## src/rtl/branch_sequencer.sv

```systemverilog
// Conditional-branch sequencer: issues a one-cycle condition-evaluate command to the status
// register, samples the returned condition and emits a registered branch resolution.
// Optional BRANCH_SEQ_FAST_UNCOND_EN: mask 0 requests resolve at the acceptance edge.
module branch_sequencer #(
  parameter int PC_WIDTH = 8
) (
  input  logic                clk_in,
  input  logic                reset_n_in,
  input  logic                branch_valid_in,
  output logic                branch_ready_out,
  input  logic [3:0]          branch_mask_in,
  input  logic                branch_invert_in,
  input  logic [PC_WIDTH-1:0] branch_target_in,
  input  logic                abort_in,
  output logic [3:0]          status_inst_out,
  output logic                status_copy_en_out,
  output logic                status_invert_out,
  input  logic                cond_in,
  output logic                pc_load_en_out,
  output logic [PC_WIDTH-1:0] pc_load_value_out,
  output logic                branch_done_out,
  output logic                branch_taken_out
);

  typedef enum logic [1:0] {IDLE, ISSUE, SAMPLE} state_t;

  state_t              state_q;
  logic [3:0]          status_inst_q;
  logic                status_copy_en_q;
  logic                status_invert_q;
  logic [PC_WIDTH-1:0] target_q;
  logic                pc_load_en_q;
  logic [PC_WIDTH-1:0] pc_load_value_q;
  logic                branch_done_q;
  logic                branch_taken_q;
  logic                fast_uncond;

`ifdef BRANCH_SEQ_FAST_UNCOND_EN
  assign fast_uncond = (branch_mask_in == 4'b0000);
`else
  assign fast_uncond = 1'b0;
`endif

  // The status command registers double as the latched mask/invert: they only matter in ISSUE.
  always_ff @(posedge clk_in or negedge reset_n_in) begin
    if (!reset_n_in) begin
      state_q          <= IDLE;
      status_inst_q    <= '0;
      status_copy_en_q <= 1'b0;
      status_invert_q  <= 1'b0;
      target_q         <= '0;
      pc_load_en_q     <= 1'b0;
      pc_load_value_q  <= '0;
      branch_done_q    <= 1'b0;
      branch_taken_q   <= 1'b0;
    end else begin
      branch_done_q    <= 1'b0;
      pc_load_en_q     <= 1'b0;
      status_copy_en_q <= 1'b0;
      status_inst_q    <= '0;
      status_invert_q  <= 1'b0;
      case (state_q)
        IDLE: begin
          if (branch_valid_in) begin
            target_q <= branch_target_in;
            if (fast_uncond) begin
              branch_done_q   <= 1'b1;
              branch_taken_q  <= branch_invert_in;
              pc_load_en_q    <= branch_invert_in;
              pc_load_value_q <= branch_target_in;
            end else begin
              state_q          <= ISSUE;
              status_copy_en_q <= 1'b1;
              status_inst_q    <= branch_mask_in;
              status_invert_q  <= branch_invert_in;
            end
          end
        end
        ISSUE: state_q <= abort_in ? IDLE : SAMPLE;
        SAMPLE: begin
          state_q <= IDLE;
          if (!abort_in) begin
            branch_done_q   <= 1'b1;
            branch_taken_q  <= cond_in;
            pc_load_en_q    <= cond_in;
            pc_load_value_q <= target_q;
          end
        end
        default: state_q <= IDLE;
      endcase
    end
  end

  assign branch_ready_out   = (state_q == IDLE);
  assign status_inst_out    = status_inst_q;
  assign status_copy_en_out = status_copy_en_q;
  assign status_invert_out  = status_invert_q;
  assign pc_load_en_out     = pc_load_en_q;
  assign pc_load_value_out  = pc_load_value_q;
  assign branch_done_out    = branch_done_q;
  assign branch_taken_out   = branch_taken_q;

endmodule

```

## config.mk

```make
export PLATFORM = ihp-sg13g2
export DESIGN_NAME = branch_sequencer
export DESIGN_NICKNAME = d
export VERILOG_FILES = /design/src/rtl/branch_sequencer.sv
export SDC_FILE = /design/constraint.sdc
export NUM_CORES = 1
export LEC_CHECK = 0
export BUFFER_PORTS_ARGS = -buffer_cell sg13g2_buf_2
export CORE_AREA = 20 20 83 86
export CTS_BUF_LIST = sg13g2_buf_4 sg13g2_buf_8
export DETAILED_ROUTE_END_ITERATION = 16
export DIE_AREA = 0 0 103 106
export GPL_TIMING_DRIVEN = 0
export HOLD_SLACK_MARGIN = 0.06
export PLACE_DENSITY = 0.77
export SLEW_MARGIN = 20
export SYNTH_ARGS = -nofsm -noshare
export SYNTH_HDL_FRONTEND = slang
export SYNTH_SLANG_ARGS = --single-unit
```

## constraint.sdc

```tcl
create_clock -name clk_in -period 1 [get_ports clk_in]
set_input_delay 0.1 -clock clk_in [delete_from_list [all_inputs] [get_ports clk_in]]
set_output_delay 0.1 -clock clk_in [all_outputs]
set_load 0.005 [all_outputs]
```

* Yosys cells after proc, flatten, opt, wreduce, memory -nomap -nowiden
Cells that the tools add are included.
** Word-level totals
- Register bits :: 27
- Bits of input ports :: 18
- Output and inout bits :: 18
- Word-level logic and storage cells :: 29
** Operators by class
- Equality and inequality tests :: 3
- Multiplexer cells :: 13
- Bitwise gates (word level) :: 1
- Reduce and logical (&&, ||, !) cells :: 3
** Operators with widths (count)
- $mux 1 :: 8
- $mux 4 :: 2
- $mux 2 :: 2
- $pmux 2 s2 :: 1
- $reduce_and 2->1 :: 2
- $eq 2x1->1 const B :: 1
- $eq 2x2->1 const B :: 1
- $logic_not 2->1 :: 1
- $ne 2x2->1 const B :: 1
- $not 1->1 :: 1

* Longest topological paths before layout
Gate-level depths: netlist of run 1.
- Depth after elaboration :: 2
- Depth in mapped cells :: 5
- Mapped depth without buffers :: 3

* Worst setup path after synthesis of run 1
Ideal clock, no wire load.
- Path kind :: register to register
- Start :: register state_q[0]
- End :: register target_q[4]
- Library setup time :: 0.122 ns
- Arrival time :: 0.658 ns
- Data required time :: 0.878 ns
- Setup slack :: 0.221 ns
- Cell stages (with the launch flop) :: 6
- Buffers on the path :: 2
- Clock period less this slack :: 0.779 ns
- Cells stage by stage :: dfrbpq_1 nor2_2 and2_2 buf_8 buf_16 mux2_1
** Between the ends
- Longest elaborated chain between the ends :: 2
** RTL lines
- start: declaration :: line 27 : state_t state_q;
- start signal: assignment :: line 79 : ISSUE: state_q <= abort_in ? IDLE : SAMPLE;
- $logic_not 2->1
- via branch_ready_out :: line 10 : output logic branch_ready_out,
- $reduce_and 2->1 (no line)
- end signal: assignment :: line 65 : target_q <= branch_target_in;
- end: declaration :: line 31 : logic [PC_WIDTH-1:0] target_q;
The timed path passes the listed nets, and every way through them passes these cells.
A chain may end at the register's enable or synchronous reset.

* Worst setup path in the final report of run 1
- Start :: input port branch_valid_in
- End :: register target_q[7]
** Between the ends
- Longest elaborated chain between the ends :: 1
** RTL lines
- start: declaration :: line 9 : input logic branch_valid_in,
- $reduce_and 2->1 (no line)
Every way passes these cells.

==> flow_summary.json, run 1 <==
{
  "cts_tree": "done",
  "worstPathArrival_ps": 1050,
  "hold_viol": 0,
  "yosys.area.top_type": "dfrbpq_1",
  "fin_tns_setup_ps": 0,
  "ys_seq_area_share_pct": 71.4,
  "antenna_found_initial": 0,
  "drv_slew": 0,
  "yosysTopAreaCellShare_pct": 71.4,
  "min_to": "target_q[5]$_DFFE_PN0P_",
  "use_metal3_pct": 6.71,
  "ys_seq_elements": 27,
  "die_x_um": 103,
  "num_tap_cells": 0,
  "root_buffer": "buf_4",
  "ir_worst_vdd_mv": 5.61,
  "power_mw": 2.62,
  "p_leak_nw": 104,
  "drtPass1Iterations": 2,
  "grt_pass1_wl_um": 4550,
  "synth_common_cells": "dfrbpq_1, mux2_1, and2_1",
  "grt_max_degree": 9,
  "end_kind": "flop",
  "grt_pass1_vias": 629,
  "status": "finished clean",
  "hp-start": "branch_target_in[5]",
  "vias": 607,
  "multi_input_area_um2": 426,
  "ant_nets": 0,
  "syn_nets": 78,
  "setup_viol": 0,
  "yosysMostFrequentCell": "dfrbpq_1",
  "die-area_mm2": 0.0109,
  "clockBufferDepth": 2,
  "holdPathStages": 2,
  "period_share_pct": 97.5,
  "top_usage_layer": "Metal2",
  "yosys_warnings": 1,
  "final-seq-area_mm2": 0.00132,
  "grt_usage_pct": 4.08,
  "drt_iter0_drc": 13,
  "global_route.usage.metal2_pct": 10.1,
  "insertion_delay_ps": 190,
  "p_per_area_mw_per_mm2": 1080,
  "core_mm2": 0.00377,
  "maxCapViolations": 0,
  "die_y_um": 106,
  "ioPinCount": 36,
  "worstPathCellList": "dlygate4sd3_1 -> buf_2 -> and2_2 -> buf_8 -> buf_16 -> buf_2 -> mux2_1",
  "yosys.cell_types.count": 11,
  "clkSinkCount": 27,
  "path_class": "primary input to flop",
  "cts-buffers-inserted": 5,
  "cp_max_fo": 8,
  "tightest_slew_ps": 235,
  "critPathLaunchType": "primary input",
  "hold_path_class": "primary input to flop",
  "drv_fanout": 0,
  "globalplace.congestion": 0.548,
  "clk_pin_slew_ps": 50,
  "routedWlPerCell_um": 26.4,
  "drive_gt1_share_pct": 44.8,
  "synth_ff_type": "dfrbpq_1",
  "skew_ps": 2.26,
  "drc_errors": 0,
  "regToRegStartpoint": "state_q[0]$_DFFE_PN0P_",
  "fin_crit_ps": 975,
  "n_antenna_cell": 0,
  "r2r_end": "target_q[7]$_DFFE_PN0P_",
  "syn_area_mm2": 0.00185,
  "fin_cells": 116,
  "r2r_slack_ps": 50,
  "dp_hpwl_um": 2390,
  "viasPerCell": 5.23,
  "max_freq_mhz": 1030,
  "rsz0062_at_grt": "false",
  "start_util_pct": 49.1,
  "h-tree-depth": 2,
  "grt_remaining_overflow": 0,
  "area_growth_pct": 31.6,
  "critPathMaxStageDelay_ps": 340,
  "nFillCells": 175,
  "reg2regPathDepth": 6,
  "crit_path_frequent_cell": "buf_2",
  "worst_path_max_delay_cell": "dlygate4sd3_1",
  "rows": 16,
  "dp.cells": 102,
  "port_buffers": 35,
  "slew_headroom_pct": 90.6,
  "grtUsagemetal4_pct": 0,
  "synth.avg_cell_area_um2": 30.9,
  "num-nets-final": 135,
  "routed_wl_um": 3060,
  "syn_inst": 60,
  "synthTopCellsByArea": "dfrbpq_1, mux2_1, mux2_2",
  "crit_required_ps": 1080
}
## cell usage in the layout (no fill, tap or decap), drive strengths merged
cell and n:
nor3 2, nor2 1, dfrbpq 27, mux2 17
and2 8, inv 3, dlygate4sd3 8, buf 50
## cell type report
cell class,count,share of cell area (%)
clock inverter,1,0.223
timing repair buffer,50,20.8
inverter,2,0.446
buffer,3,3.79
multi-input combinational,28,17.5
sequential,27,54.2
clock buffer,5,2.98
## where the power goes
part	switching, mW	total, mW	internal, mW
sequential	0.0688	1.83	1.76
clock	0.211	0.399	0.188
combinational	0.122	0.391	0.269
## per-stage QoR
step                worst slack (ps)  area [um^2]  hold WS (ps)  utilization, %
floorplan                        221         1850           155               -
global placement                 203         2170           232            57.5
detailed placement             -15.8         2220           233            58.8
CTS                             20.0         2420          66.2            64.0
global route                   0.834         2440          88.8            64.6
finish                          25.1         2440          96.3            64.6
## worst max path at each step
stage	slack [ps]	endpoint	startpoint	cells after the start
2_1_floorplan	220	target_q[4]$_DFFE_PN0P_	state_q[0]$_DFFE_PN0P_	5
3_3_place_gp	200	target_q[4]$_DFFE_PN0P_	state_q[1]$_DFFE_PN0P_	5
3_5_place_dp	-20	pc_load_value_out[1]$_DFFE_PN0P_	state_q[1]$_DFFE_PN0P_	5
4_1_cts	20	target_q[7]$_DFFE_PN0P_	branch_valid_in	7
5_1_grt	0.8	target_q[7]$_DFFE_PN0P_	state_q[1]$_DFFE_PN0P_	6
6_report	30	target_q[7]$_DFFE_PN0P_	branch_valid_in	7
## critical path, delay by kind of cell
family / cells / cell delay, ps
muxes: 1 / 170
buffers and inverters: 5 / 670
and+or+nand+nor: 1 / 100
## flip-flops by register name, summed over array words and instances, names as in the netlist
signal and cells:
branch_done_out 1, pc_load_value_out 8, pc_load_en_out 1, status_invert_out 1, status_inst_out 4, state_q 2
target_q 8, status_copy_en_out 1, branch_taken_out 1
## kinds of logic after synthesis
| group | count (synthesis) | share of synthesized area, % |
|---|---|---|
| flip-flops | 27 | 71.4 |
| multiplexers | 17 | 17.0 |
| AND/OR/NAND/NOR | 11 | 5.97 |
| buffers and inverters | 5 | 5.58 |
## repair_timing
| action | in CTS | in global routing |
|---|---|---|
| setup buffers | 0 | 0 |
| hold buffers | 7 | 1 |
| hold endpoints to repair | 7 | 1 |
| setup endpoints to repair | 9 | 6 |
| resized for setup | 2 | 1 |
## routing by layer
metal,wire (um),vias to the layer above
Metal5,0,-
Metal4,5,0
Metal3,1470,4
Metal2,1590,269
Metal1,-,334
Power figures use the tool's default switching activity.
==> run 2: changes to the inputs <==
--- a/config.mk
+++ b/config.mk
@@ -5,6 +5,7 @@
 export SDC_FILE = /design/constraint.sdc
 export NUM_CORES = 1
 export LEC_CHECK = 0
+export ABC_AREA = 1
 export BUFFER_PORTS_ARGS = -buffer_cell sg13g2_buf_2
 export CORE_AREA = 20 20 83 86
 export CTS_BUF_LIST = sg13g2_buf_4 sg13g2_buf_8
@@ -12,7 +13,7 @@
 export DIE_AREA = 0 0 103 106
 export GPL_TIMING_DRIVEN = 0
 export HOLD_SLACK_MARGIN = 0.06
-export PLACE_DENSITY = 0.77
+export PLACE_DENSITY = 0.79
 export SLEW_MARGIN = 20
 export SYNTH_ARGS = -nofsm -noshare
 export SYNTH_HDL_FRONTEND = slang
==> run 2 against run 1 <==
  * Clock power shrank 1%
  * Core utilization increased by 1.6 points
  * Cell area up 2.5%
  * Sequential share of layout area fell by 1.3 points
==> flow_summary.json, run 2 <==
{
  "die_x_um": 103,
  "tightest_slew_ps": 220,
  "grt_remaining_overflow": 0,
  "multi_input_area_um2": 519,
  "p_leak_nw": 96.1,
  "globalplace.congestion": 0.540,
  "hold_path_class": "primary input to flop",
  "core_mm2": 0.00377,
  "critPathLaunchType": "primary input",
  "ys_seq_elements": 27,
  "max_freq_mhz": 1070,
  "num_tap_cells": 0,
  "drtPass1Iterations": 4,
  "synth_compound_area_share_pct": 0,
  "fin_tns_setup_ps": 0,
  "grt_usage_pct": 5.10,
  "dp_hpwl_um": 2910,
  "synth_ff_type": "dfrbpq_1",
  "routedWlPerCell_um": 23.4,
  "yosys.cell_types.count": 10,
  "p_per_area_mw_per_mm2": 995,
  "insertion_delay_ps": 190,
  "viasPerCell": 5.28,
  "final_cell_mix": "buf_2, nand2_1, dfrbpq_1",
  "ioPinCount": 36,
  "final-seq-area_mm2": 0.00132,
  "h-tree-depth": 2,
  "ir_worst_vdd_mv": 5.36,
  "routed_wl_um": 3660,
  "hold_viol": 0,
  "postCtsSetupBuffers": 0,
  "status": "finished clean",
  "final_util_pct": 66.3,
  "setup_viol": 0,
  "n_antenna_cell": 0,
  "p_seq_share_pct": 71.2,
  "num-nets-final": 175,
  "clkPwrFrac_pct": 15.9,
  "grt_max_degree": 9,
  "antenna_found_initial": 0,
  "dp.cells": 144,
  "slew_headroom_pct": 91.2,
  "hold-worst-slack_ps": 80.3,
  "muxShareOfSynthArea_pct": 0,
  "syn_nets": 117,
  "grt_pass1_wl_um": 5830,
  "vias": 823,
  "yosys.area.top_type": "dfrbpq_1",
  "drv_slew": 0,
  "drc_errors": 0,
  "syn_area_mm2": 0.00192,
  "rows": 16,
  "synthTopCellsByArea": "dfrbpq_1, nand2_1, nand3_1",
  "clockBufferDepth": 2,
  "area_growth_pct": 30.5,
  "clk_pin_slew_ps": 50,
  "period_share_pct": 93.8,
  "ant_nets": 0,
  "grt_pass1_vias": 885,
  "port_buffers": 34,
  "end_kind": "flop",
  "skew_ps": 1.47,
  "yosysMostFrequentCell": "nand2_1",
  "rsz0062_at_grt": "false",
  "synth.avg_cell_area_um2": 19.4,
  "ys_seq_area_share_pct": 69.0,
  "cts-buffers-inserted": 5,
  "yosys_warnings": 1,
  "p_switching_mw": 0.421,
  "fin_cells": 156,
  "yosysTopAreaCellShare_pct": 69.0,
  "setup_ws_ps": 62.1,
  "path_class": "primary input to flop",
  "cp_max_fo": 8,
  "root_buffer": "buf_4",
  "drive_gt1_share_pct": 33.3,
  "drt_iter0_drc": 55,
  "clkSinkCount": 27,
  "synth_simple_gate_area_share_pct": 27.1,
  "crit_required_ps": 1080,
  "synth_common_cells": "nand2_1, dfrbpq_1, nand3_1",
  "combPwrFrac_pct": 12.9,
  "power.share.switching_pct": 16.9,
  "drv_fanout": 0,
  "die-area_mm2": 0.0109,
  "cts_tree": "done",
  "nFillCells": 186,
  "synth_xor_area_share_pct": 0,
  "die_y_um": 106,
  "place_ws_ps": -45.9,
  "fin_crit_ps": 938,
  "final_common_cell": "buf_2",
  "cellInternalPower_mw": 2.07,
  "worstPathArrival_ps": 1010,
  "synth_comb_area_leader": "simple AND/OR/NAND/NOR gates",
  "maxCapViolations": 0,
  "start_util_pct": 50.8,
  "syn_inst": 99
}
==> run 2: changes by cell type after synthesis, sizes merged <==
| cell | before | now |
|---|---|---|
| and2 | 8 | 0 |
| buf | 3 | 4 |
| inv | 2 | 7 |
| mux2 | 17 | 0 |
| nand2 | 0 | 35 |
| nand3 | 0 | 18 |
| nor2 | 1 | 2 |
| nor2b | 0 | 5 |
| nor3 | 2 | 1 |
==> run 2: final cells by class <==
type / instances / area share [%]
Sequential cell: 27 / 53.0
Timing Repair Buffer: 51 / 20.2
Clock inverter: 1 / 0.218
Buffer: 4 / 1.45
Clock buffer: 5 / 2.90
Multi-Input combinational cell: 61 / 20.8
Inverter: 7 / 1.52
==> run 2: metal layers <==
metal,vias up,track usage (%),wire length [um]
Metal3,9,6.91,1390
Metal4,0,0.368,92
Metal2,364,14.3,2170
Metal5,-,0,0
Metal1,450,-,-
==> run 2: repair_timing <==
action,CTS,global route
endpoints found under the setup margin,8,7
resized for setup,2,3
endpoints found under the hold margin,6,0
hold buffers,6,0
==> run 2: final timing paths <==
path	startpoint	to	slack, ps	cells after the start
min	cond_in	pc_load_en_out$_DFF_PN0_	80	3
max	abort_in	pc_load_value_out[4]$_DFFE_PN0P_	60	8
min in group asynchronous	reset_n_in	state_q[1]$_DFFE_PN0P_	360	3
max in group asynchronous	reset_n_in	branch_taken_out$_DFFE_PN0P_	550	3
min reg2reg	state_q[1]$_DFFE_PN0P_	state_q[1]$_DFFE_PN0P_	290	1
max reg2reg	state_q[1]$_DFFE_PN0P_	target_q[7]$_DFFE_PN0P_	90	7
==> run 2: worst max-delay path: stages <==
cell           delay, ps
dlygate4sd3_1        360
buf_2                 90
inv_1                 40
nand3_1               70
buf_1                100
buf_1                140
nand2_1               60
nand2_1               50
==> run 2: kinds of logic (layout without fill, tap and decap cells) <==
family / Yosys count / count (layout)
flops: 27 / 27
buf+inv: 11 / 68
simple gates: 61 / 61
==> run 2: power groups by stage <==
stage | clock, mW | combinational, mW | sequential (mW)
3_5_place_dp | 0 | 0.306 | 1.79
3_3_place_gp | 0 | 0.277 | 1.78
4_1_cts | 0.403 | 0.323 | 1.77
5_1_grt | 0.449 | 0.366 | 1.78
6_report | 0.395 | 0.321 | 1.77
2_1_floorplan | 0 | 0.119 | 1.78
==> run 2: stage by stage <==
stage,power [mW],instance area [um^2]
after floorplan,1.90,1920
after global placement,2.06,2220
after detailed placement,2.10,2300
after CTS,2.50,2480
after global routing,2.60,2500
final,2.49,2500
==> run 3: changes to the inputs <==
--- a/config.mk
+++ b/config.mk
@@ -11,7 +11,7 @@
 export CTS_BUF_LIST = sg13g2_buf_4 sg13g2_buf_8
 export DETAILED_ROUTE_END_ITERATION = 16
 export DIE_AREA = 0 0 103 106
-export GPL_TIMING_DRIVEN = 0
+export GPL_TIMING_DRIVEN = 1
 export HOLD_SLACK_MARGIN = 0.06
 export PLACE_DENSITY = 0.79
 export SLEW_MARGIN = 20
==> run 3 against run 2 <==
  * Cell count decreased by 3.8%
  * Sequential share of layout area increased by 1.6 points
  * Register-to-register slack improved by 30 ps
  * Worst setup slack improved by 26 ps
  * Count of clock-buffer cells in the layout unchanged
  * Cell area decreased by 3.0%
  * Die area unchanged
  * Non-clock buffer count decreased by 6
  * Critical path depth decreased by 1
  * Maximum frequency increased by 2.9%
  * Largest power group unchanged
  * Largest cell class unchanged
  * Global-route usage decreased by 0.24 points
  * Via count decreased by 6.1%
==> flow_summary.json, run 3 (synthesis gave the netlist of run 2 again) <==
{
  "status": "finished clean",
  "drive_gt1_share_pct": 33.3,
  "dpl_cell_area_mm2": 0.00226,
  "final_cell_mix": "buf_2, nand2_1, dfrbpq_1",
  "final_common_cell": "buf_2",
  "routedWlPerCell_um": 22.8,
  "ant_nets": 0,
  "tightest_slew_ps": 221,
  "worstPathCellList": "dlygate4sd3_1 -> buf_2 -> inv_1 -> nand3_1 -> buf_2 -> nand2_1 -> nand2_1",
  "fin_crit_ps": 912,
  "die_y_um": 106,
  "root_buffer": "buf_4",
  "n_antenna_cell": 0,
  "clkSinkCount": 27,
  "slew_headroom_pct": 91.2,
  "routed_wl_um": 3430,
  "dp_hpwl_um": 2770,
  "period_share_pct": 91.2,
  "path_class": "primary input to flop",
  "fin_tns_setup_ps": 0,
  "p_seq_share_pct": 71.8,
  "worstPathArrival_ps": 990,
  "h-tree-depth": 2,
  "rsz0062_at_grt": "false",
  "finish.instance_area_mm2": 0.00242,
  "drc_errors": 0,
  "antenna_found_initial": 0,
  "cts-buffers-inserted": 5,
  "grt_usage_pct": 4.86,
  "clockBufferDepth": 2,
  "ir_worst_vdd_mv": 7.41,
  "die_x_um": 103,
  "num_tap_cells": 0,
  "start_util_pct": 50.8,
  "critPathLaunchType": "primary input",
  "drtPass1Iterations": 4,
  "skew_ps": 2.95,
  "worst_path_max_delay_cell": "dlygate4sd3_1",
  "core_mm2": 0.00377,
  "maxCapViolations": 0,
  "end_kind": "flop",
  "crit_required_ps": 1080,
  "grt_max_degree": 9,
  "area_growth_pct": 26.5,
  "cts_tree": "done",
  "globalplace.congestion": 0.538,
  "drt_iter0_drc": 21,
  "reg2regPathDepth": 4,
  "grt_pass1_vias": 839,
  "num-nets-final": 169,
  "holdPathStages": 2,
  "die-area_mm2": 0.0109,
  "p_per_area_mw_per_mm2": 1020,
  "combPwrFrac_pct": 12.2,
  "port_buffers": 35,
  "insertion_delay_ps": 190,
  "grt_remaining_overflow": 0,
  "rows": 16,
  "vias": 773,
  "p_leak_nw": 98.7,
  "hold_path_class": "primary input to flop",
  "clkPwrFrac_pct": 16.0,
  "critPathMaxStageDelay_ps": 360,
  "viasPerCell": 5.15,
  "drv_slew": 0,
  "p_switching_mw": 0.416,
  "postCtsHoldBufs": 5,
  "grt_pass1_wl_um": 5490,
  "cellInternalPower_mw": 2.05,
  "max_freq_mhz": 1100,
  "cts_resized": 0,
  "drv_fanout": 0,
  "ioPinCount": 36,
  "setup_viol": 0,
  "hold_viol": 0,
  "postCtsSetupBuffers": 0,
  "hold-worst-slack_ps": 73.3,
  "nFillCells": 193,
  "cp_max_fo": 7,
  "power.share.switching_pct": 16.9,
  "clk_pin_slew_ps": 40
}
==> run 3: critical path: cells and delay by family <==
family / cells / cell delay, ps
buffers and inverters: 4 / 630
and+or+nand+nor: 3 / 250
==> run 3: worst paths after layout <==
check / from / endpoint / slack (ps)
setup reg to reg: state_q[1]$_DFFE_PN0P_ / status_inst_out[1]$_DFF_PN0_ / 120
hold reg to reg: pc_load_value_out[7]$_DFFE_PN0P_ / pc_load_value_out[7]$_DFFE_PN0P_ / 290
min in group asynchronous: reset_n_in / pc_load_en_out$_DFF_PN0_ / 140
hold / removal: branch_mask_in[1] / status_inst_out[1]$_DFF_PN0_ / 70
setup / recovery: abort_in / pc_load_value_out[6]$_DFFE_PN0P_ / 90
max in group asynchronous: reset_n_in / pc_load_value_out[5]$_DFFE_PN0P_ / 570
==> run 3: final cells by class <==
cell class	count	area [um^2]	area share [%]
repair buffers	49	466	19.2
clock buffers	5	72.6	2.99
flip-flops and latches	27	1320	54.6
clock inverters	1	5.44	0.225
inverters	7	38.1	1.57
multi-input cells	61	519	21.4
==> run 3: layer usage <==
| metal | routed length, um | vias up | GRT usage (%) |
|---|---|---|---|
| Metal5 | 0 | - | 0 |
| Metal4 | 16 | 0 | 0 |
| Metal3 | 1290 | 10 | 6.71 |
| Metal2 | 2120 | 326 | 13.8 |
| Metal1 | - | 437 | - |
==> run 3: stage by stage <==
stage / total power [mW] / cells / utilization (%) / setup slack (ps)
finish: 2.47 / 150 / 64.2 / 88.4
global route: 2.57 / 150 / 64.2 / 24.8
detailed placement: 2.09 / 139 / 60.0 / 124
floorplan: 1.90 / 99 / - / 259
global placement: 2.06 / 139 / 60.0 / 202
CTS: 2.49 / 150 / 64.2 / 100
==> run 3: power by group through the flow <==
stage	Sequential (mW)	Clock, mW	Combinational, mW
after floorplan	1.78	0	0.119
after global placement	1.78	0	0.283
after detailed placement	1.79	0	0.296
after CTS	1.77	0.406	0.308
after global routing	1.79	0.446	0.340
final	1.77	0.395	0.300
